This run uses the ASAP7 PDK with modified .lib files. The gates' delay, capacitance and power values were changed, so the results differ from those of the original ASAP7. The other PDK files (.lef, .gds, wire RC) are unchanged.

## src/rtl/m2v_stcode_if.sv

```systemverilog
// Stream-side and consumer-side signals of the m2v_stcode start-code scanner.
// master: the scanner. slave: the stream buffer and header parser around it.
interface m2v_stcode_if #(
  parameter int SKIPCNT_WIDTH = 16
);
  logic [12:0]              buffer_data;
  logic                     buffer_valid;
  logic                     parser_shift;
  logic [3:0]               parser_width;
  logic                     parser_align;
  logic                     search_start;
  logic                     search_busy;
  logic                     code_valid;
  logic [7:0]               code_value;
  logic                     code_ack;
  logic [SKIPCNT_WIDTH-1:0] skip_count;

  modport master (
    input  buffer_data, buffer_valid, search_start, code_ack,
    output parser_shift, parser_width, parser_align,
           search_busy, code_valid, code_value, skip_count
  );

  modport slave (
    output buffer_data, buffer_valid, search_start, code_ack,
    input  parser_shift, parser_width, parser_align,
           search_busy, code_valid, code_value, skip_count
  );
endinterface

```

## src/rtl/m2v_stcode.sv

```systemverilog
// m2v_stcode: MPEG2 start-code scanner fed by the stream buffer.
// Byte-aligns, hunts for 00 00 01, captures the following byte and holds it
// until the header parser acknowledges.
// Optional: define M2V_STCODE_SKIPCNT_EN to count bytes discarded before the
// prefix; otherwise skip_count is tied to zero.
//
// state | meaning
// IDLE  | waiting for search_start
// ALIGN | one align strobe to the next byte boundary
// SCAN  | consuming bytes, tracking the zero run
// CODE  | consuming the byte after the prefix
// FOUND | code_value presented, waiting for code_ack
module m2v_stcode #(
  parameter int SKIPCNT_WIDTH = 16
) (
  input  logic         clk,
  input  logic         reset,
  input  logic         softreset,
  m2v_stcode_if.master bus
);

  typedef enum logic [2:0] {IDLE, ALIGN, SCAN, CODE, FOUND} state_t;

  state_t      state;
  logic [1:0]  zcnt;
  logic        code_valid_q;
  logic [7:0]  code_value_q;
  logic [7:0]  cur_byte;

  assign cur_byte = bus.buffer_data[12:5];

  // The buffer acts on these strobes in the same cycle, so they stay combinational.
  assign bus.parser_width = 4'd8;
  assign bus.parser_align = !softreset && (state == ALIGN) && bus.buffer_valid;
  assign bus.parser_shift = !softreset && ((state == SCAN) || (state == CODE))
                            && bus.buffer_valid;
  assign bus.search_busy  = (state == ALIGN) || (state == SCAN) || (state == CODE);
  assign bus.code_valid   = code_valid_q;
  assign bus.code_value   = code_value_q;

  // Main sequencer: alignment, prefix detection and code hand-off.
  always_ff @(posedge clk or posedge reset) begin
    if (reset) begin
      state        <= IDLE;
      zcnt         <= 2'd0;
      code_valid_q <= 1'b0;
      code_value_q <= 8'h00;
    end else if (softreset) begin
      state        <= IDLE;
      zcnt         <= 2'd0;
      code_valid_q <= 1'b0;
      code_value_q <= 8'h00;
    end else begin
      case (state)
        IDLE: begin
          if (bus.search_start) begin
            state <= ALIGN;
            zcnt  <= 2'd0;
          end
        end
        ALIGN: begin
          if (bus.buffer_valid) state <= SCAN;
        end
        SCAN: begin
          if (bus.buffer_valid) begin
            if (cur_byte == 8'h00) begin
              if (zcnt != 2'd2) zcnt <= zcnt + 2'd1;
            end else if ((cur_byte == 8'h01) && (zcnt == 2'd2)) begin
              state <= CODE;
              zcnt  <= 2'd0;
            end else begin
              zcnt <= 2'd0;
            end
          end
        end
        CODE: begin
          if (bus.buffer_valid) begin
            code_value_q <= cur_byte;
            code_valid_q <= 1'b1;
            state        <= FOUND;
          end
        end
        FOUND: begin
          if (bus.code_ack) begin
            code_valid_q <= 1'b0;
            zcnt         <= 2'd0;
            state        <= bus.search_start ? ALIGN : IDLE;
          end
        end
        default: state <= IDLE;
      endcase
    end
  end

`ifdef M2V_STCODE_SKIPCNT_EN
  logic [SKIPCNT_WIDTH-1:0] skip_q;
  logic                     skip_clr;
  logic                     skip_brk;
  logic [SKIPCNT_WIDTH:0]   skip_sum;

  // A fresh search clears the count; a broken run discards the pending zeros
  // plus the byte that broke it. Extra leading zeros are held in the saturated
  // zcnt and so never reach the count.
  assign skip_clr = ((state == IDLE) && bus.search_start) ||
                    ((state == FOUND) && bus.code_ack && bus.search_start);
  assign skip_brk = (state == SCAN) && bus.buffer_valid && (cur_byte != 8'h00) &&
                    !((cur_byte == 8'h01) && (zcnt == 2'd2));
  assign skip_sum = {1'b0, skip_q} + (SKIPCNT_WIDTH + 1)'({1'b0, zcnt} + 3'd1);

  // Saturating skipped-byte counter.
  always_ff @(posedge clk or posedge reset) begin
    if (reset) begin
      skip_q <= '0;
    end else if (softreset || skip_clr) begin
      skip_q <= '0;
    end else if (skip_brk && !softreset) begin
      skip_q <= skip_sum[SKIPCNT_WIDTH] ? '1 : skip_sum[SKIPCNT_WIDTH-1:0];
    end
  end

  assign bus.skip_count = skip_q;
`else
  assign bus.skip_count = '0;
`endif

endmodule

```

## src/flat_wrapper.sv

```systemverilog
// flat-port wrapper written by rule: the top's interface ports become plain ports
module m2v_stcode_flat 
#(
  parameter int SKIPCNT_WIDTH = 16
)
  (clk, reset, softreset, bus_buffer_data, bus_buffer_valid, bus_search_start, bus_code_ack, bus_parser_shift, bus_parser_width, bus_parser_align, bus_search_busy, bus_code_valid, bus_code_value, bus_skip_count);
  m2v_stcode_if #(.SKIPCNT_WIDTH(SKIPCNT_WIDTH)) bus_i ();
  input  logic clk;
  input  logic reset;
  input  logic softreset;
  input wire logic [$bits(bus_i.buffer_data)-1:0] bus_buffer_data;
  input wire logic [$bits(bus_i.buffer_valid)-1:0] bus_buffer_valid;
  input wire logic [$bits(bus_i.search_start)-1:0] bus_search_start;
  input wire logic [$bits(bus_i.code_ack)-1:0] bus_code_ack;
  output wire logic [$bits(bus_i.parser_shift)-1:0] bus_parser_shift;
  output wire logic [$bits(bus_i.parser_width)-1:0] bus_parser_width;
  output wire logic [$bits(bus_i.parser_align)-1:0] bus_parser_align;
  output wire logic [$bits(bus_i.search_busy)-1:0] bus_search_busy;
  output wire logic [$bits(bus_i.code_valid)-1:0] bus_code_valid;
  output wire logic [$bits(bus_i.code_value)-1:0] bus_code_value;
  output wire logic [$bits(bus_i.skip_count)-1:0] bus_skip_count;
  assign bus_i.buffer_data = bus_buffer_data;
  assign bus_i.buffer_valid = bus_buffer_valid;
  assign bus_i.search_start = bus_search_start;
  assign bus_i.code_ack = bus_code_ack;
  assign bus_parser_shift = bus_i.parser_shift;
  assign bus_parser_width = bus_i.parser_width;
  assign bus_parser_align = bus_i.parser_align;
  assign bus_search_busy = bus_i.search_busy;
  assign bus_code_valid = bus_i.code_valid;
  assign bus_code_value = bus_i.code_value;
  assign bus_skip_count = bus_i.skip_count;
  m2v_stcode #(.SKIPCNT_WIDTH(SKIPCNT_WIDTH)) u_core (.clk(clk), .reset(reset), .softreset(softreset), .bus(bus_i));
endmodule
```

## config.mk

```make
export PLATFORM = asap7
export DESIGN_NAME = m2v_stcode_flat
export DESIGN_NICKNAME = d
export VERILOG_FILES = /design/src/rtl/m2v_stcode_if.sv /design/src/rtl/m2v_stcode.sv /design/src/flat_wrapper.sv
export SDC_FILE = /design/constraint.sdc
export NUM_CORES = 1
export LEC_CHECK = 0
export BUFFER_PORTS_ARGS = -buffer_cell BUFx2_ASAP7_75t_R
export CORE_UTILIZATION = 47
export CORNER = TC
export CTS_BUF_LIST = BUFx16f_ASAP7_75t_R
export CTS_CLUSTER_DIAMETER = 10
export DETAILED_ROUTE_END_ITERATION = 8
export PLACE_DENSITY = 0.83
export RECOVER_POWER = 100
export SETUP_SLACK_MARGIN = 5.0
export SLEW_MARGIN = 15
export SYNTH_ARGS = -nofsm -noshare
export SYNTH_HDL_FRONTEND = slang
export SYNTH_SLANG_ARGS = --single-unit
export TC_NLDM_LIB_FILES = /design/modified/asap7sc7p5t_AO_RVT_TT_nldm_211120.lib /design/modified/asap7sc7p5t_INVBUF_RVT_TT_nldm_220122.lib /design/modified/asap7sc7p5t_OA_RVT_TT_nldm_211120.lib /design/modified/asap7sc7p5t_SIMPLE_RVT_TT_nldm_211120.lib /design/modified/asap7sc7p5t_SEQ_RVT_TT_nldm_220123.lib
```

## constraint.sdc

```tcl
# times in ps, capacitances in fF
create_clock -name clk -period 466 [get_ports clk]
set_clock_uncertainty 20 [all_clocks]
set_input_delay 116.5 -clock clk [delete_from_list [all_inputs] [get_ports clk]]
set_output_delay 116.5 -clock clk [all_outputs]
set_load 0.5 [all_outputs]
```

## asap7_excerpts/config.mk

```make
# Excerpt of asap7/config.mk
# A value set with ?= is a default, which the design's own settings replace.
export DONT_USE_CELLS          = *x1p*_ASAP7* *xp*_ASAP7*
export DONT_USE_CELLS          += SDF* ICG*
export IO_PLACER_H             ?= M4
export IO_PLACER_V             ?= M5
export PLACE_DENSITY ?= 0.60
export MIN_ROUTING_LAYER       ?= M2
export MIN_CLK_ROUTING_LAYER   ?= M4
export MAX_ROUTING_LAYER       ?= M7
```

## asap7_excerpts/tech.lef

```lef
# Excerpt of asap7/lef/asap7_tech_1x_201209.lef
LAYER M2
  TYPE ROUTING ;
  DIRECTION HORIZONTAL ;
  WIDTH 0.018 ;
  PITCH 0.045 0.036 ;
END M2
LAYER M3
  TYPE ROUTING ;
  DIRECTION VERTICAL ;
  PITCH 0.036 ;
  WIDTH 0.018 ;
END M3
LAYER M4
  TYPE ROUTING ;
  DIRECTION HORIZONTAL ;
  PITCH 0.048 ;
  WIDTH 0.024 ;
END M4
LAYER M5
  TYPE ROUTING ;
  DIRECTION VERTICAL ;
  PITCH 0.048 ;
  WIDTH 0.024 ;
END M5
LAYER M6
  TYPE ROUTING ;
  DIRECTION HORIZONTAL ;
  PITCH 0.064 ;
  WIDTH 0.032 ;
END M6
LAYER M7
  TYPE ROUTING ;
  DIRECTION VERTICAL ;
  PITCH 0.064 ;
  WIDTH 0.032 ;
  TYPE ROUTING ;
  DIRECTION VERTICAL ;
END M7
# Excerpt of asap7/lef/asap7sc7p5t_28_R_1x_220121a.lef
SITE asap7sc7p5t
  CLASS CORE ;
  SIZE 0.054 BY 0.270 ;
END asap7sc7p5t
```

## asap7_excerpts/setRC.tcl

```tcl
# Excerpt of asap7/setRC.tcl
# kohm/um and fF/um, for estimates until the routed wires are extracted.
set_layer_rc -layer M2 -resistance 4.62311E-02 -capacitance 1.84542E-01
set_layer_rc -layer M3 -resistance 3.63251E-02 -capacitance 1.53955E-01
set_layer_rc -layer M4 -resistance 2.03083E-02 -capacitance 1.89434E-01
set_layer_rc -layer M5 -resistance 1.93005E-02 -capacitance 1.71593E-01
set_layer_rc -layer M6 -resistance 1.18619E-02 -capacitance 1.76146E-01
set_layer_rc -layer M7 -resistance 1.25311E-02 -capacitance 1.47030E-01
set_wire_rc -signal -resistance 3.23151E-02 -capacitance 1.73323E-01
set_wire_rc -clock -resistance 5.13971E-02 -capacitance 1.44549E-01
```

## asap7_excerpts/modified/cells.lib

```liberty
/* Modified .lib (not the original ASAP7 values) */
/* An excerpt, not the whole library; the values are the modified ones that the flow read. Cells:
   for some kinds of gate, the type with the most total area after synthesis of run 1. It also
   covers part of the worst setup path after synthesis of run 1. Some of that path's arcs have their
   delay table, with only the index points near the path's slews and loads. Further tables are
   examples, with their first few index points only. All files have the units and conditions of the
   first. Other cells, attributes and tables are omitted. */
/* /design/modified/asap7sc7p5t_AO_RVT_TT_nldm_211120.lib (modified) */
library (asap7sc7p5t_AO_RVT_TT_nldm_211120) {
  delay_model : table_lookup;
  capacitive_load_unit (1,ff);
  leakage_power_unit : "1pW";
  time_unit : "1ps";
  voltage_unit : "1V";
  input_threshold_pct_fall : 50;
  input_threshold_pct_rise : 50;
  nom_voltage : 0.7;
  output_threshold_pct_fall : 50;
  output_threshold_pct_rise : 50;
  slew_lower_threshold_pct_fall : 10;
  slew_lower_threshold_pct_rise : 10;
  slew_upper_threshold_pct_fall : 90;
  slew_upper_threshold_pct_rise : 90;
  lu_table_template (delay_template_7x7_x1) {
    variable_1 : input_net_transition;
    variable_2 : total_output_net_capacitance;
  }
  power_lut_template (power_template_7x7_x1) {
    variable_1 : input_transition_time;
    variable_2 : total_output_net_capacitance;
  }
  cell (AO32x1_ASAP7_75t_R) {
    area : 0.11664;
    leakage_power () {
      value : 104.674;
    }
    pin (Y) {
      direction : output;
      function : "(A1 * A2 * A3) + (B1 * B2)";
      max_capacitance : 46.08;
      timing () {
        related_pin : "A1";
        timing_sense : positive_unate;
        timing_type : combinational;
        cell_rise (delay_template_7x7_x1) {
          index_1 ("5, 10, 20");
          index_2 ("0.72, 1.44, 2.88");
          values ( \
            "29.7236, 34.6534, 43.2907", \
            "31.4608, 36.4626, 45.0967", \
            "35.5819, 40.5705, 49.204" \
          );
        }
      }
      internal_power () {
        related_pin : "B2";
        when : "(!A1 * !A2 * !A3 * B1)";
        rise_power (power_template_7x7_x1) {
          index_1 ("5, 10, 20");
          index_2 ("0.72, 1.44, 2.88");
          values ( \
            "0.0688311, 0.0713275, 0.0738997", \
            "0.06714, 0.0696076, 0.0722448", \
            "0.0645451, 0.0663882, 0.0683373" \
          );
        }
      }
    }
    pin (A1) {
      direction : input;
      capacitance : 0.457183;
    }
    pin (A2) {
      direction : input;
      capacitance : 0.379354;
    }
    pin (A3) {
      direction : input;
      capacitance : 0.423448;
    }
    pin (B1) {
      direction : input;
      capacitance : 0.403176;
    }
    pin (B2) {
      direction : input;
      capacitance : 0.365031;
    }
  }
}
/* /design/modified/asap7sc7p5t_INVBUF_RVT_TT_nldm_220122.lib (modified) */
library (asap7sc7p5t_INVBUF_RVT_TT_nldm_211120) {
  lu_table_template (delay_template_7x7_x1) {
    variable_1 : input_net_transition;
    variable_2 : total_output_net_capacitance;
  }
  power_lut_template (power_template_7x7_x1) {
    variable_1 : input_transition_time;
    variable_2 : total_output_net_capacitance;
  }
  cell (BUFx2_ASAP7_75t_R) {
    area : 0.0729;
    leakage_power () {
      value : 140.519;
    }
    pin (Y) {
      direction : output;
      function : "A";
      max_capacitance : 92.16;
      timing () {
        related_pin : "A";
        timing_sense : positive_unate;
        timing_type : combinational;
        cell_rise (delay_template_7x7_x1) {
          index_1 ("20, 40");
          index_2 ("1.44, 2.88, 5.76, 11.52");
          values ( \
            "27.7596, 31.8938, 39.4189, 53.7999", \
            "34.5364, 38.8, 46.4036, 60.8461" \
          );
        }
      }
      internal_power () {
        related_pin : "A";
        rise_power (power_template_7x7_x1) {
          index_1 ("5, 10, 20");
          index_2 ("1.44, 2.88");
          values ( \
            "0.112965, 0.118368", \
            "0.110596, 0.11555", \
            "0.105665, 0.108827" \
          );
        }
      }
    }
    pin (A) {
      direction : input;
      capacitance : 0.566336;
    }
  }
  cell (INVx1_ASAP7_75t_R) {
    area : 0.04374;
    leakage_power () {
      value : 65.4833;
    }
    pin (Y) {
      direction : output;
      function : "!A";
      max_capacitance : 46.08;
      timing () {
        related_pin : "A";
        timing_sense : negative_unate;
        timing_type : combinational;
        cell_rise (delay_template_7x7_x1) {
          index_1 ("5, 10");
          index_2 ("0.72, 1.44, 2.88");
          values ( \
            "7.52879, 10.727, 16.9773", \
            "9.4823, 12.6613, 18.8711" \
          );
        }
      }
    }
    pin (A) {
      direction : input;
      capacitance : 0.750113;
    }
  }
}
/* /design/modified/asap7sc7p5t_OA_RVT_TT_nldm_211120.lib (modified) */
library (asap7sc7p5t_OA_RVT_TT_nldm_211120) {
  lu_table_template (delay_template_7x7_x1) {
    variable_1 : input_net_transition;
    variable_2 : total_output_net_capacitance;
  }
  cell (OAI21x1_ASAP7_75t_R) {
    area : 0.11664;
    leakage_power () {
      value : 123.275;
    }
    pin (Y) {
      direction : output;
      function : "(!A1 * !A2) + (!B)";
      max_capacitance : 46.08;
      timing () {
        related_pin : "A1";
        timing_sense : negative_unate;
        timing_type : combinational;
        cell_rise (delay_template_7x7_x1) {
          index_1 ("5, 10");
          index_2 ("0.72, 1.44");
          values ( \
            "13.8443, 17.6631", \
            "15.8771, 19.7342" \
          );
        }
      }
    }
    pin (A1) {
      direction : input;
      capacitance : 1.22364;
    }
    pin (A2) {
      direction : input;
      capacitance : 1.04775;
    }
    pin (B) {
      direction : input;
      capacitance : 1.37576;
    }
  }
}
/* /design/modified/asap7sc7p5t_SIMPLE_RVT_TT_nldm_211120.lib (modified) */
library (asap7sc7p5t_SIMPLE_RVT_TT_nldm_211120) {
  lu_table_template (delay_template_7x7_x1) {
    variable_1 : input_net_transition;
    variable_2 : total_output_net_capacitance;
  }
  cell (AND2x2_ASAP7_75t_R) {
    area : 0.08748;
    leakage_power () {
      value : 112.34;
    }
    pin (Y) {
      direction : output;
      function : "(A * B)";
      max_capacitance : 92.16;
    }
    pin (A) {
      direction : input;
      capacitance : 0.425327;
    }
    pin (B) {
      direction : input;
      capacitance : 0.463163;
    }
  }
  cell (AND4x1_ASAP7_75t_R) {
    area : 0.10206;
    pin (Y) {
      direction : output;
      function : "(A * B * C * D)";
      max_capacitance : 46.08;
      timing () {
        related_pin : "C";
        timing_sense : positive_unate;
        timing_type : combinational;
        cell_rise (delay_template_7x7_x1) {
          index_1 ("20, 40, 80");
          index_2 ("0.72, 1.44, 2.88");
          values ( \
            "42.524, 48.0389, 57.3149", \
            "46.9689, 52.5357, 61.8591", \
            "53.7551, 59.4736, 69.04" \
          );
        }
      }
    }
    pin (A) {
      direction : input;
      capacitance : 0.523266;
    }
    pin (B) {
      direction : input;
      capacitance : 0.486218;
    }
    pin (C) {
      direction : input;
      capacitance : 0.483388;
    }
    pin (D) {
      direction : input;
      capacitance : 0.499646;
    }
  }
  cell (NAND2x1_ASAP7_75t_R) {
    area : 0.08748;
    leakage_power () {
      value : 70.2513;
    }
    pin (Y) {
      direction : output;
      function : "(!A) + (!B)";
      max_capacitance : 46.08;
      timing () {
        related_pin : "A";
        timing_sense : negative_unate;
        timing_type : combinational;
        cell_rise (delay_template_7x7_x1) {
          index_1 ("5, 10, 20");
          index_2 ("0.72, 1.44, 2.88");
          values ( \
            "14.6317, 18.8112, 26.9631", \
            "17.0504, 21.3671, 29.4918", \
            "22.2085, 26.4438, 34.6692" \
          );
        }
      }
    }
    pin (A) {
      direction : input;
      capacitance : 1.19812;
    }
    pin (B) {
      direction : input;
      capacitance : 1.1983;
    }
  }
  cell (NOR2x1_ASAP7_75t_R) {
    area : 0.08748;
    leakage_power () {
      value : 109.964;
    }
    pin (Y) {
      direction : output;
      function : "(!A * !B)";
      max_capacitance : 46.08;
      timing () {
        related_pin : "A";
        timing_sense : negative_unate;
        timing_type : combinational;
        cell_rise (delay_template_7x7_x1) {
          index_1 ("5, 10");
          index_2 ("0.72, 1.44, 2.88");
          values ( \
            "8.83134, 11.501, 16.7604", \
            "10.2621, 12.9529, 18.2395" \
          );
        }
      }
    }
    pin (A) {
      direction : input;
      capacitance : 0.821115;
    }
    pin (B) {
      direction : input;
      capacitance : 0.834088;
    }
  }
  cell (OR4x1_ASAP7_75t_R) {
    area : 0.10206;
    leakage_power () {
      value : 70.1733;
    }
    pin (Y) {
      direction : output;
      function : "(A) + (B) + (C) + (D)";
      max_capacitance : 46.08;
      timing () {
        related_pin : "A";
        timing_sense : positive_unate;
        timing_type : combinational;
        cell_rise (delay_template_7x7_x1) {
          index_1 ("5, 10, 20");
          index_2 ("0.72, 1.44");
          values ( \
            "13.7664, 16.8934", \
            "15.4952, 18.6075", \
            "18.4684, 21.5825" \
          );
        }
      }
    }
    pin (A) {
      direction : input;
      capacitance : 0.620022;
    }
    pin (B) {
      direction : input;
      capacitance : 0.573929;
    }
    pin (C) {
      direction : input;
      capacitance : 0.569688;
    }
    pin (D) {
      direction : input;
      capacitance : 0.589921;
    }
  }
  cell (TIEHIx1_ASAP7_75t_R) {
    area : 0.04374;
    leakage_power () {
      value : 0.973285;
    }
    pin (H) {
      direction : output;
      function : "1";
    }
  }
  cell (XNOR2x2_ASAP7_75t_R) {
    area : 0.16038;
    leakage_power () {
      value : 198.691;
    }
    pin (Y) {
      direction : output;
      function : "(A * B) + (!A * !B)";
      max_capacitance : 92.16;
      timing () {
        related_pin : "A";
        timing_sense : positive_unate;
        timing_type : combinational;
        when : "B";
        cell_rise (delay_template_7x7_x1) {
          index_1 ("5, 10");
          index_2 ("1.44, 2.88");
          values ( \
            "18.0987, 21.1532", \
            "19.053, 22.107" \
          );
        }
      }
    }
    pin (A) {
      direction : input;
      capacitance : 1.21582;
    }
    pin (B) {
      direction : input;
      capacitance : 1.17544;
    }
  }
}
/* /design/modified/asap7sc7p5t_SEQ_RVT_TT_nldm_220123.lib (modified) */
library (asap7sc7p5t_SEQ_RVT_TT_nldm_220123) {
  lu_table_template (delay_template_7x7) {
    variable_1 : input_net_transition;
    variable_2 : total_output_net_capacitance;
  }
  power_lut_template (passive_power_template_7x1) {
    variable_1 : input_transition_time;
  }
  cell (DFFASRHQNx1_ASAP7_75t_R) {
    area : 0.37908;
    leakage_power () {
      value : 343.38;
    }
    pin (QN) {
      direction : output;
      function : "IQN";
      max_capacitance : 46.08;
      timing () {
        related_pin : "CLK";
        timing_sense : non_unate;
        timing_type : rising_edge;
        cell_rise (delay_template_7x7) {
          index_1 ("5, 10");
          index_2 ("0.72, 1.44");
          values ( \
            "78.4676, 86.4031", \
            "81.1064, 89.0393" \
          );
        }
      }
    }
    pin (CLK) {
      direction : input;
      capacitance : 0.402722;
      internal_power () {
        when : "(!D * !RESETN * !SETN * !QN)";
        rise_power (passive_power_template_7x1) {
          index_1 ("5, 10, 20");
          values ( \
            "0.162879, 0.161106, 0.158129" \
          );
        }
      }
    }
    pin (D) {
      direction : input;
      capacitance : 0.488661;
    }
    pin (RESETN) {
      direction : input;
      capacitance : 0.643617;
    }
    pin (SETN) {
      direction : input;
      capacitance : 0.939122;
    }
    ff (IQN,IQNN) {
      clear : "!SETN";
      clocked_on : "CLK";
      next_state : "!D";
      preset : "!RESETN";
    }
  }
}
```

The following results are with the modified .lib, not the original.
Word-level counts from Yosys, hierarchy flattened
Cells that the tools add are included.
Operators by class
  equal/unequal tests: 15
  mux-type cells: 24
  reduce and logical (&&, ||, !) cells: 19
  add/subtract/negate cells: 1
Operator list (number)
  $mux W3: 8
  $mux W8: 3
  $ne A3 B3 Y1 const B: 7
  $pmux W3 S5: 1
  $mux W2: 6
  $eq A8 B1 Y1 const B: 1
  $logic_not A8 Y1: 1
  $reduce_and A7 Y1: 1
  $eq A3 B2 Y1 const B: 2
  $pmux W2 S3: 1
  $logic_and A1 B1 Y1: 5
  $reduce_and A5 Y1: 1
  $mux W1: 4
  $ne A4 B4 Y1 const B: 1
  $reduce_bool A2 Y1: 2
  $reduce_bool A4 Y1: 1
  $eq A3 B1 Y1 const B: 1
  $eq A3 B3 Y1 const B: 1
  $logic_not A3 Y1: 1
  $logic_or A1 B1 Y1: 3
  $reduce_and A3 Y1: 1
  $reduce_bool A3 Y1: 1
  $add A2 B1 Y2 const B: 1
  $eq A2 B2 Y1 const B: 1
  other kinds (4): 4
Storage, ports and cells
  register bits after elaboration: 14
  output and inout port bits: 32
  input port bits: 19

Depth between registers and ports, before layout
Gate-level depths: netlist of run 1.
  depth after elaboration: 7
  gate-level depth with buffers: 6

Worst setup path after synthesis of run 1
No wires, ideal clock.
  path kind: input to output
  start point: input port softreset
  end point: output port bus_parser_shift
  stages: 3
  slack: 122.1 ps
  data arrival time: 207.4 ps
  buffers on the path: 1
  cell sequence: INVx1 BUFx2 AND4x1
On the way
  longest elaborated chain between the ends: 3
Ends and longest elaborated chain
  start: declaration: RTL line flat_wrapper.sv:10  | input logic softreset;
  $logic_not A1 Y1: RTL line m2v_stcode.sv:35  | assign bus.parser_shift = !softreset && ((state == SCAN) || (state == CODE))
  $logic_and A1 B1 Y1: RTL line m2v_stcode.sv:35
  $logic_and A1 B1 Y1: RTL line m2v_stcode.sv:36  | && bus.buffer_valid;
  end: declaration: RTL line flat_wrapper.sv:15  | output wire logic [$bits(bus_i.parser_shift)-1:0] bus_parser_shift;
Every way passes these cells.

Worst setup path after layout of run 1
  start point: register u_core.state[0]
  end point: output port bus_parser_align
On the way
  longest elaborated chain between the ends: 3
Ends and longest elaborated chain
  start: declaration: RTL line m2v_stcode.sv:24  | state_t state;
  start signal: assignment: RTL line m2v_stcode.sv:87  | state <= bus.search_start ? ALIGN : IDLE;
  $eq A3 B1 Y1: RTL line m2v_stcode.sv:34  | assign bus.parser_align = !softreset && (state == ALIGN) && bus.buffer_valid;
  $logic_and A1 B1 Y1 (2 in series): RTL line m2v_stcode.sv:34
  end: declaration: RTL line flat_wrapper.sv:17  | output wire logic [$bits(bus_i.parser_align)-1:0] bus_parser_align;
Every way passes these cells.

Cells and area after synthesis of run 1, for the excerpt's cell types
Instances and area
  DFFASRHQNx1: number 14, area 5.307 µm²
  BUFx2: number 29, area 2.114 µm²
  AO32x1: number 9, area 1.050 µm²
  INVx1: number 17, area 0.744 µm²
  AND2x2: number 5, area 0.437 µm²
  OR4x1: number 4, area 0.408 µm²
  OAI21x1: number 2, area 0.233 µm²
  AND4x1: number 2, area 0.204 µm²
  NAND2x1: number 2, area 0.175 µm²
  NOR2x1: number 2, area 0.175 µm²
  XNOR2x2: number 1, area 0.160 µm²
  TIEHIx1: number 1, area 0.044 µm²
  types not in the excerpt (15): number 26, area 2.741 µm²
  total: number 114, area 13.793 µm²

Worst setup path after synthesis of run 1, arc by arc
No wires, ideal clock.
Start of the path
  path kind: input to output
  input arrival: 116.5 ps
Arc by arc
  INVx1: timing arc A -> Y, edges fall -> rise, input transition 0.0 ps, load 2.23 fF, arc delay 12.2 ps
  BUFx2: timing arc A -> Y, edges rise -> rise, input transition 23.3 ps, load 4.08 fF, arc delay 36.2 ps
  AND4x1: timing arc C -> Y, edges rise -> rise, input transition 27.5 ps, load 0.50 fF, arc delay 42.5 ps
End of the path
  data arrival time: 207.4 ps
  required time: 329.5 ps
  slack: 122.1 ps

The following results are with the modified .lib, not the original.
==> results of run 1 <==
==> synthesized netlist by cell type <==
cell	count	area (um2)
BUFx2	29	2.11
INVx1	17	0.744
DFFASRHQNx1	14	5.31
AO32x1	9	1.05
AND2x2	5	0.437
AND3x1	4	0.350
OR3x1	4	0.350
OR4x1	4	0.408
AND4x1	2	0.204
AO21x1	2	0.175
AOI21x1	2	0.233
BUFx6f	2	0.292
NAND2x1	2	0.175
NOR2x1	2	0.175
OA21x2	2	0.204
OAI21x1	2	0.233
OR2x2	2	0.175
AND2x4	1	0.146
AND3x2	1	0.102
AO21x2	1	0.102
AOI211x1	1	0.175
NOR3x1	1	0.160
OA211x2	1	0.117
OR4x2	1	0.117
TIEHIx1	1	0.0437
TIELOx1	1	0.0437
XNOR2x2	1	0.160
==> power by group through the flow <==
| stage | Combinational (uW) | Clock (uW) | Sequential (uW) |
|---|---|---|---|
| finish | 33.9 | 44.1 | 21.5 |
| global route | 35.8 | 45.1 | 21.9 |
| CTS | 33.7 | 44.2 | 21.5 |
| detailed placement | 33.6 | 0 | 21.6 |
| global placement | 33.1 | 0 | 21.5 |
| floorplan | 36.5 | 0 | 17.4 |
==> routing by layer <==
metal / global-route usage (%) / wire [um] / vias up
M2: 10.4 / 80 / 521
M1: - / - / 383
M5: 3.99 / 24 / 0
M7: 0 / 0 / -
M4: 2.75 / 28 / 31
M3: 12.2 / 138 / 81
M6: 0 / 0 / 0
==> logic make-up after synthesis <==
kind of cell / after synthesis / synth area share, %
flops: 14 / 38.5
compound gates: 20 / 16.6
other cells: 2 / 0.634
simple gates: 29 / 20.3
xor+xnor: 1 / 1.16
buf+inv: 48 / 22.8
==> final cells by class <==
class | count | share of cell area, %
Clock buffer | 3 | 5.73
Tap cell | 38 | 6.60
Clock inverter | 1 | 0.260
Sequential cell | 14 | 31.6
Tie cell | 34 | 8.85
Inverter | 17 | 4.43
Timing Repair Buffer | 26 | 11.4
Multi-Input combinational cell | 50 | 31.2
==> flip-flops by register name (all words and copies together), names as in the netlist <==
register / count
u_core.bus.code_valid: 1
u_core.state: 3
u_core.bus.code_value: 8
u_core.zcnt: 2
==> worst max-delay path by stage <==
stage | from | end | slack, ps | cells after the start
2_1_floorplan | softreset | bus_parser_shift | 122 | 3
3_3_place_gp | softreset | bus_parser_align | 69 | 5
3_5_place_dp | softreset | bus_parser_align | 63 | 5
4_1_cts | u_core.state[0] | bus_parser_align | 20 | 4
5_1_grt | u_core.state[0] | bus_parser_align | 10 | 4
6_report | u_core.state[0] | bus_parser_align | 19 | 4
==> stage by stage <==
step | cell area (um2) | setup WS [ps] | cells
final | 16.8 | 19.0 | 183
after global routing | 16.8 | 9.82 | 183
after CTS | 16.8 | 19.9 | 183
after detailed placement | 15.8 | 63.4 | 179
after global placement | 15.8 | 69.5 | 179
after floorplan | 15.2 | 122 | 146
==> cells in the final DEF, fill, tap and decap left out <==
cell type,count
BUFx2,25
TIELOx1,19
INVx1,18
TIEHIx1,15
DFFASRHQNx1,14
AO32x1,9
AND2x2,5
AND3x1,5
OR4x1,4
OR3x1,4
BUFx16f,3
AO21x1,2
NAND2x1,2
OA21x2,2
NOR2x1,2
OAI21x1,2
OR2x2,2
AOI21x1,2
AND4x1,2
AND2x4,1
OR4x2,1
OA211x2,1
XNOR2x2,1
NOR3x1,1
AO21x2,1
AOI211x1,1
BUFx3,1
==> worst reg2reg max path, stage by stage, from the launching register on <==
cell and delay (ps):
DFFASRHQNx1 131, AND2x4 60, NAND2x1 27, OA21x2 46, AND4x1 45, OR2x2 22
==> impl_results.md, run 1 <==
* Status: finished, final reports clean
* Setup TNS at 0 ps
* Sink Count at 14
* Final Cycle Share at 95.9%
* Fillers at 140
* Family with the most delay on the worst path: flip-flops
* Arr. time, crit path at 310 ps
* Num CTS Buffers at 3
* Grt total ovfl at 0
* First DRT Iteration DRCs at 30
* Post-CTS resize count at 0
* Crit Reg-Reg Startpoint: u_core.state[0]
* VDD IR max at between 3 and 4 mV
* Die ar. at approximately 55 um2
* Post-CTS Setup Inserts at 0
* #FFs+latches synth at 14
* Rows at 19
* Yosys cell types at 27
* # setup viols final at 0
* Clock power frac at between 40 and 50%
* First-pass GRT wire length at 433 um
* Area delta synth->final at 21.8%
* Worst EP required at roughly 330 ps
* Switch Pwr at 37.9 uW
* Cells after Synth at between 100 and 150
* GRT Overall Usage at ~6%
* Critical-path cell list: INVx1, AND2x2, AND3x1, BUFx2
* Crit. End Element: output pin
* Startpoint type of the worst setup path: flip-flop
* Crit Path Max Fanout at 7
* Reg2reg setup slack at 90 ps
* Hold Crit Class: in -> async
* Rel. slew slack at around 64%
* Largest net degree at the start of global routing at 15
* Critical Path Slowest Stage Cell: DFFASRHQNx1
* Sequential standard cell area at 5.31 um2
* Worst-margin pin slew at 116 ps
* DR WL/cell at 1.48 um
* Pins Over Slew Limit at 0
* Total power at approximately 100 uW
* Worst r2r path cells at 5
* Post-Syn Area at 13.8 um2
* Cell internal pwr at a little over 60 uW
* Die Ht at 7.42 um
* RSZ-0062 raised after global routing: false
* Synth warnings at 1
* WL final at between 200 and 300 um
* Sequential share of the synthesized area at around two fifths
* Sequential share of power at a little over a fifth
* Routability congestion estimate at 0.485
* CTS Buffer Depth at 2
* Diodes inserted at 0
* CTS tree: done
* # DRC at 0
* Period minus WS final at 447 ps
* Initial Util at approximately half
* # IOs at 51
* Logic pwr share at 34.1%
* CP bufs+invs at 2
* Final core utilization at roughly three fifths
* Switching share of power at between 30% and 40%
* Max Cap Viol at 0
* P_leak at roughly 0.011 uW
* Hold WS at 64.3 ps
* Core ar. at ~27 um2
* Slowest stage delay, CP at 131 ps
* Vias per inst at 5.55
* Final hold vios at 0
* H-tree depth at 1
* Post-CTS Hold Fix Bufs at 0
* Crit path kind: reg -> out
* Clk root buf: BUFx16f
* Power per cell area at roughly 5900 mW/mm2
* Port-buffer cells at 25
* Clock insertion delay at the later pin of the skew report at approximately 44 ps
* Detailed-route via count at 1016
* Final nets at about 170
* Area of the multi-input gates at approximately 5.2 um2
* Share of layout cells above drive strength 1 at between 20% and 30%
* Die Wd at 7.42 um
* Worst R2R End: u_core.zcnt[1]
* Worst-path clk slew at around 11 ps
* Syn Area/Cell at 0.121 um2
* F_max at around 2200 MHz
* ANT nets after route at 0
* Drt pass-1 iters at 4
* Vias in the first global route at 1008
* HPWL after DPL at approximately 220 um
No activity file was read; power rests on OpenSTA's default activity.
==> run 2, diff against run 1 <==
Settings changed: CORE_MARGIN set to 1, CORE_UTILIZATION 47 to 51, PLACE_DENSITY 0.83 to 0.89, RECOVER_POWER 100 to 25.
Clock period 466 ps to 530 ps, I/O delays scaled along.
The following results are with the modified .lib, not the original.
==> run 2 against run 1 <==
Critical path depth grew 1. Global-route usage grew 0.78 points. Utilization grew 5.6 points. Setup slack gained 38 ps. Combinational power shrank 12%. Sequential share of layout area grew 0.25 points. Hold slack gained 15 ps. Routed wire length shrank 0.37%. First-iteration DRC count shrank 3.3%. Highest routed layer unchanged.
==> impl_results.md, run 2 (synthesized netlist as in run 1, its figures left out) <==
* Wl on M2 at around 72 um
* P_leak at around 0.011 uW
* Detailed-route via count at 1063
* Diodes inserted at 0
* Final Cell Area at between 15 and 20 um2
* Most frequent cells in the layout: BUFx2, TIELOx1, INVx1, TIEHIx1, DFFASRHQNx1
* Worst r2r path cells at 5
* Pins Over Slew Limit at 0
* Core ar. at 24.9 um2
* Clock insertion delay at the later pin of the skew report at 46 ps
* First-pass GRT wire length at between 400 and 500 um
* Final core utilization at 66.8%
* Most common cell after layout, fill and taps aside: BUFx2
* M3 wire len at between 100 and 150 um
* Vias in the first global route at roughly 1000
* Final hold vios at 0
* Power per cell area at about 5300 mW/mm2
* VDD IR max at between 2 and 3 mV
* Max Cap Viol at 0
* Non-Filler Instances at 180
* CTS Buffer Depth at 2
* First DRT Iteration DRCs at 29
* Crit. End Element: output pin
* HPWL after DPL at ~210 um
* Crit Path Max Fanout at 12
* CTS tree: done
* Worst EP required at approximately 380 ps
* Sink Count at 14
* Fillers at between 100 and 150
* H-tree depth at 1
* Crit Reg-Reg Startpoint: u_core.state[1]
* Rel. slew slack at approximately three fifths
* Grt total ovfl at 0
* Clk root buf: BUFx16f
* Vias per inst at approximately 5.9
* Initial Util at between 50 and 60%
* # setup viols final at 0
* Die Wd at about 7.2 um
* WL final at 269 um
* Crit path kind: in -> out
* Share of layout cells above drive strength 1 at between 20% and 30%
* Area delta synth->final at 20.8%
* Post-CTS Setup Inserts at 0
* Die Ht at between 7 and 8 um
* Port-buffer cells at 25
* Final nets at 164
* F_max at between 2000 and 2500 MHz
* Post-CTS resize count at 0
* Routability congestion estimate at 0.507
* RSZ-0062 raised after global routing: false
* Number of flip-flops in the largest register at 8
* GRT Overall Usage at slightly below 7%
* Period minus WS final at between 400 and 500 ps
* Drt pass-1 iters at 2
* Sequential standard cell area at between 5 and 6 um2
* Die ar. at 51.8 um2
* Post-CTS Hold Fix Bufs at 0
* Worst-margin pin slew at 122 ps
* DP Area at 15.7 um2
* Setup TNS at 0 ps
* Status: finished, final reports clean
* Rows at 18
* Final Cycle Share at 89.3%
* ANT nets after route at 0
* Startpoint type of the worst setup path: input pin
* Placed cells at between 150 and 200
* Arr. time, crit path at between 300 and 400 ps
* Worst-path clk slew at 11 ps
* Largest net degree at the start of global routing at 15
* Hold Crit Class: in -> async
* DR WL/cell at between 1 and 1.5 um
* # DRC at 0
* M4 wire len at between 30 and 40 um
* Worst R2R End: u_core.zcnt[0]
* Total power at between 80 and 90 uW
* Num CTS Buffers at 3
* Area of the multi-input gates at around 5.2 um2
* Reg2reg setup slack at 147 ps
* # IOs at between 50 and 60
run 2: stage by stage:
step                      hold WS, ps  worst slack [ps]
after floorplan                  76.7               154
final                            78.8              56.7
after CTS                        79.8              60.7
after global routing             80.9              51.3
after detailed placement         85.1              60.3
after global placement           83.7              63.0
run 2: critical path, cell delays in order:
cell and delay, ps:
BUFx2 29, INVx1 47, AND2x2 49, AND3x1 36
BUFx2 26
run 2: worst max-delay path by stage:
stage                         start                to  slack, ps
after CTS                 softreset  bus_parser_align         61
after global placement    softreset  bus_parser_align         63
after floorplan           softreset  bus_parser_shift        154
after detailed placement  softreset  bus_parser_align         60
final                     softreset  bus_parser_align         57
after global routing      softreset  bus_parser_align         51
run 2: layout make-up:
cell class / instances / area share, %
sequential: 14 / 31.8
timing repair buffer: 25 / 10.9
tie: 34 / 8.92
clock inverter: 1 / 0.262
clock buffer: 3 / 5.77
inverter: 17 / 4.46
tap: 36 / 6.30
multi-input combinational: 50 / 31.5
run 2: where the power goes:
group          internal, uW  switching (uW)
clock                  25.5            13.4
combinational          14.8            15.2
sequential             13.8            5.30
run 2: layer usage:
layer / global-route usage [%] / vias to the layer above / part of all wire (%)
M6: 0 / 0 / 0
M7: 0 / - / 0
M5: 5.53 / 0 / 11
M4: 2.87 / 35 / 12
M3: 13.2 / 100 / 50
M2: 11.9 / 547 / 27
M1: - / 381 / -
==> run 3, diff against run 2 <==
Settings changed: BUFFER_PORTS_ARGS -buffer_cell BUFx2_ASAP7_75t_R to -buffer_cell BUFx4_ASAP7_75t_R.
The following results are with the modified .lib, not the original.
==> run 3 against run 2 <==
Clock power is essentially flat. Die area is the same. Critical path depth shrank 1. First-iteration DRC count shrank 48%. Largest power group unchanged. Hold slack gained 6.0 ps. Routed wire length grew 3.7%. Setup slack gained 1.4 ps. Sequential cell count is the same. Maximum frequency grew 0.31%. Sequential power is essentially flat. Register-to-register slack gained 3 ps.
==> impl_results.md, run 3 (synthesized netlist as in run 1, its figures left out) <==
* Status: finished, final reports clean
* HPWL after DPL at about 220 um
* Arr. time, crit path at ~320 ps
* Worst-margin pin slew at 122 ps
* Period minus WS final at 472 ps
* Core ar. at between 20 and 25 um2
* Setup TNS at 0 ps
* ANT nets after route at 0
* Post-CTS resize count at 0
* Hold WS at 84.8 ps
* Final nets at between 150 and 200
* Routability congestion estimate at between 0.4 and 0.5
* Fillers at between 100 and 150
* Drt pass-1 iters at 3
* Port-buffer cells at 25
* Die Wd at about 7.2 um
* DR WL/cell at around 1.5 um
* First-pass GRT wire length at about 460 um
* Reg2reg setup slack at about 150 ps
* Area delta synth->final at 26.7%
* F_max at approximately 2100 MHz
* Power per cell area at ~5100 mW/mm2
* Detailed-route via count at 1019
* Vias per inst at approximately 5.6
* Crit. End Element: output pin
* Die Ht at slightly above 7 um
* Area of the multi-input gates at 5.25 um2
* Worst-path clk slew at 11 ps
* P_leak at between 0.01 and 0.015 uW
* CTS Buffer Depth at 2
* Slowest stage delay, CP at 133 ps
* Sequential standard cell area at 5.31 um2
* Most common cell after layout, fill and taps aside: BUFx4
* M3 global-route usage at a little over an eighth
* Hold Path Sink: u_core.bus.code_value[3]
* # IOs at slightly above 50
* Vias in the first global route at roughly 1000
* CTS tree: done
* Post-CTS Hold Fix Bufs at 0
* Pins Over Slew Limit at 0
* Clock insertion delay at the later pin of the skew report at 45 ps
* RSZ-0062 raised after global routing: false
* Worst r2r path cells at 5
* Initial Util at between 50% and 60%
* Max Cap Viol at 0
* GRT Overall Usage at around 7%
* Rel. slew slack at approximately three fifths
* Largest net degree at the start of global routing at 15
* Worst R2R End: u_core.zcnt[0]
* Die ar. at just over 50 um2
* Post-CTS Setup Inserts at 0
* Clk root buf: BUFx16f
* M2 global-route usage at between 10% and 20%
* Grt total ovfl at 0
* Worst EP required at 378 ps
* Most used routing layer: M2
* Global Route M4 Usage at ~3.2%
* First DRT Iteration DRCs at 15
* Crit path kind: reg -> out
* Startpoint type of the worst setup path: flip-flop
* Number of flip-flops in the largest register at 8
* Critical Path Slowest Stage Cell: DFFASRHQNx1
* Num CTS Buffers at 3
* Critical-path cell list: INVx1, AND2x2, AND3x1, BUFx4
* # DRC at 0
* Final hold vios at 0
* VDD IR max at between 2 and 3 mV
* H-tree depth at 1
* Rows at 18
* Diodes inserted at 0
* Sink Count at 14
* Hold Crit Class: reg -> reg
* Hold wc startpoint: u_core.bus.code_value[3]
* Worst hold path depth at 2
* Most frequent cells in the layout: BUFx4, TIELOx1, INVx1, TIEHIx1, DFFASRHQNx1
* WL final at 279 um
* # setup viols final at 0
* Share of layout cells above drive strength 1 at a little over 30%
* Crit Path Max Fanout at 7
* Crit Reg-Reg Startpoint: u_core.state[1]
* Final Cycle Share at about nine tenths
==> run 3: cell count changes in the layout (fill, tap and decap cells not counted), sizes merged <==
cell and delta:
BUF +1
==> run 3: power breakdown <==
part,internal [uW],switching (uW)
combinational,16.5,15.1
sequential,13.8,5.31
clock,25.5,13.4
==> run 3: worst max-delay path: cells and delay by family, from the launching register on <==
family	cells	cell delay, ps
simple gates	2	75
flops	1	133
buf+inv	2	65
==> run 3: worst max-delay path by stage <==
stage	depth (start not counted)	from	end
floorplan	3	softreset	bus_parser_shift
global placement	5	softreset	bus_parser_align
detailed placement	5	softreset	bus_parser_align
CTS	4	u_core.state[0]	bus_parser_align
global route	4	u_core.state[0]	bus_parser_align
finish	4	u_core.state[0]	bus_parser_align
==> run 3: layout make-up <==
| type | instances | area share, % |
|---|---|---|
| flip-flops and latches | 14 | 30.4 |
| multi-input cells | 50 | 30.0 |
| repair buffers | 26 | 15.1 |
| tie cells | 34 | 8.51 |
| well taps | 36 | 6.01 |
| clock buffers | 3 | 5.50 |
| inverters | 17 | 4.25 |
| clock inverters | 1 | 0.250 |
==> run 3: stage by stage <==
stage               worst slack (ps)  cells  total power (uW)  util (%)  instance area (um2)
detailed placement              70.1    177              50.4      66.1                 16.5
global route                    49.8    181              93.3      70.1                 17.5
floorplan                        154    146              47.4         -                 15.2
CTS                             61.1    181              89.5      70.1                 17.5
global placement                70.8    177              49.7      66.1                 16.5
finish                          58.1    181              89.7      70.1                 17.5
==> run 3: routing by layer <==
metal,vias to the layer above,wire length [um]
M7,-,0
M5,0,29
M1,383,-
M3,75,137
M2,528,90
M6,0,0
M4,33,21
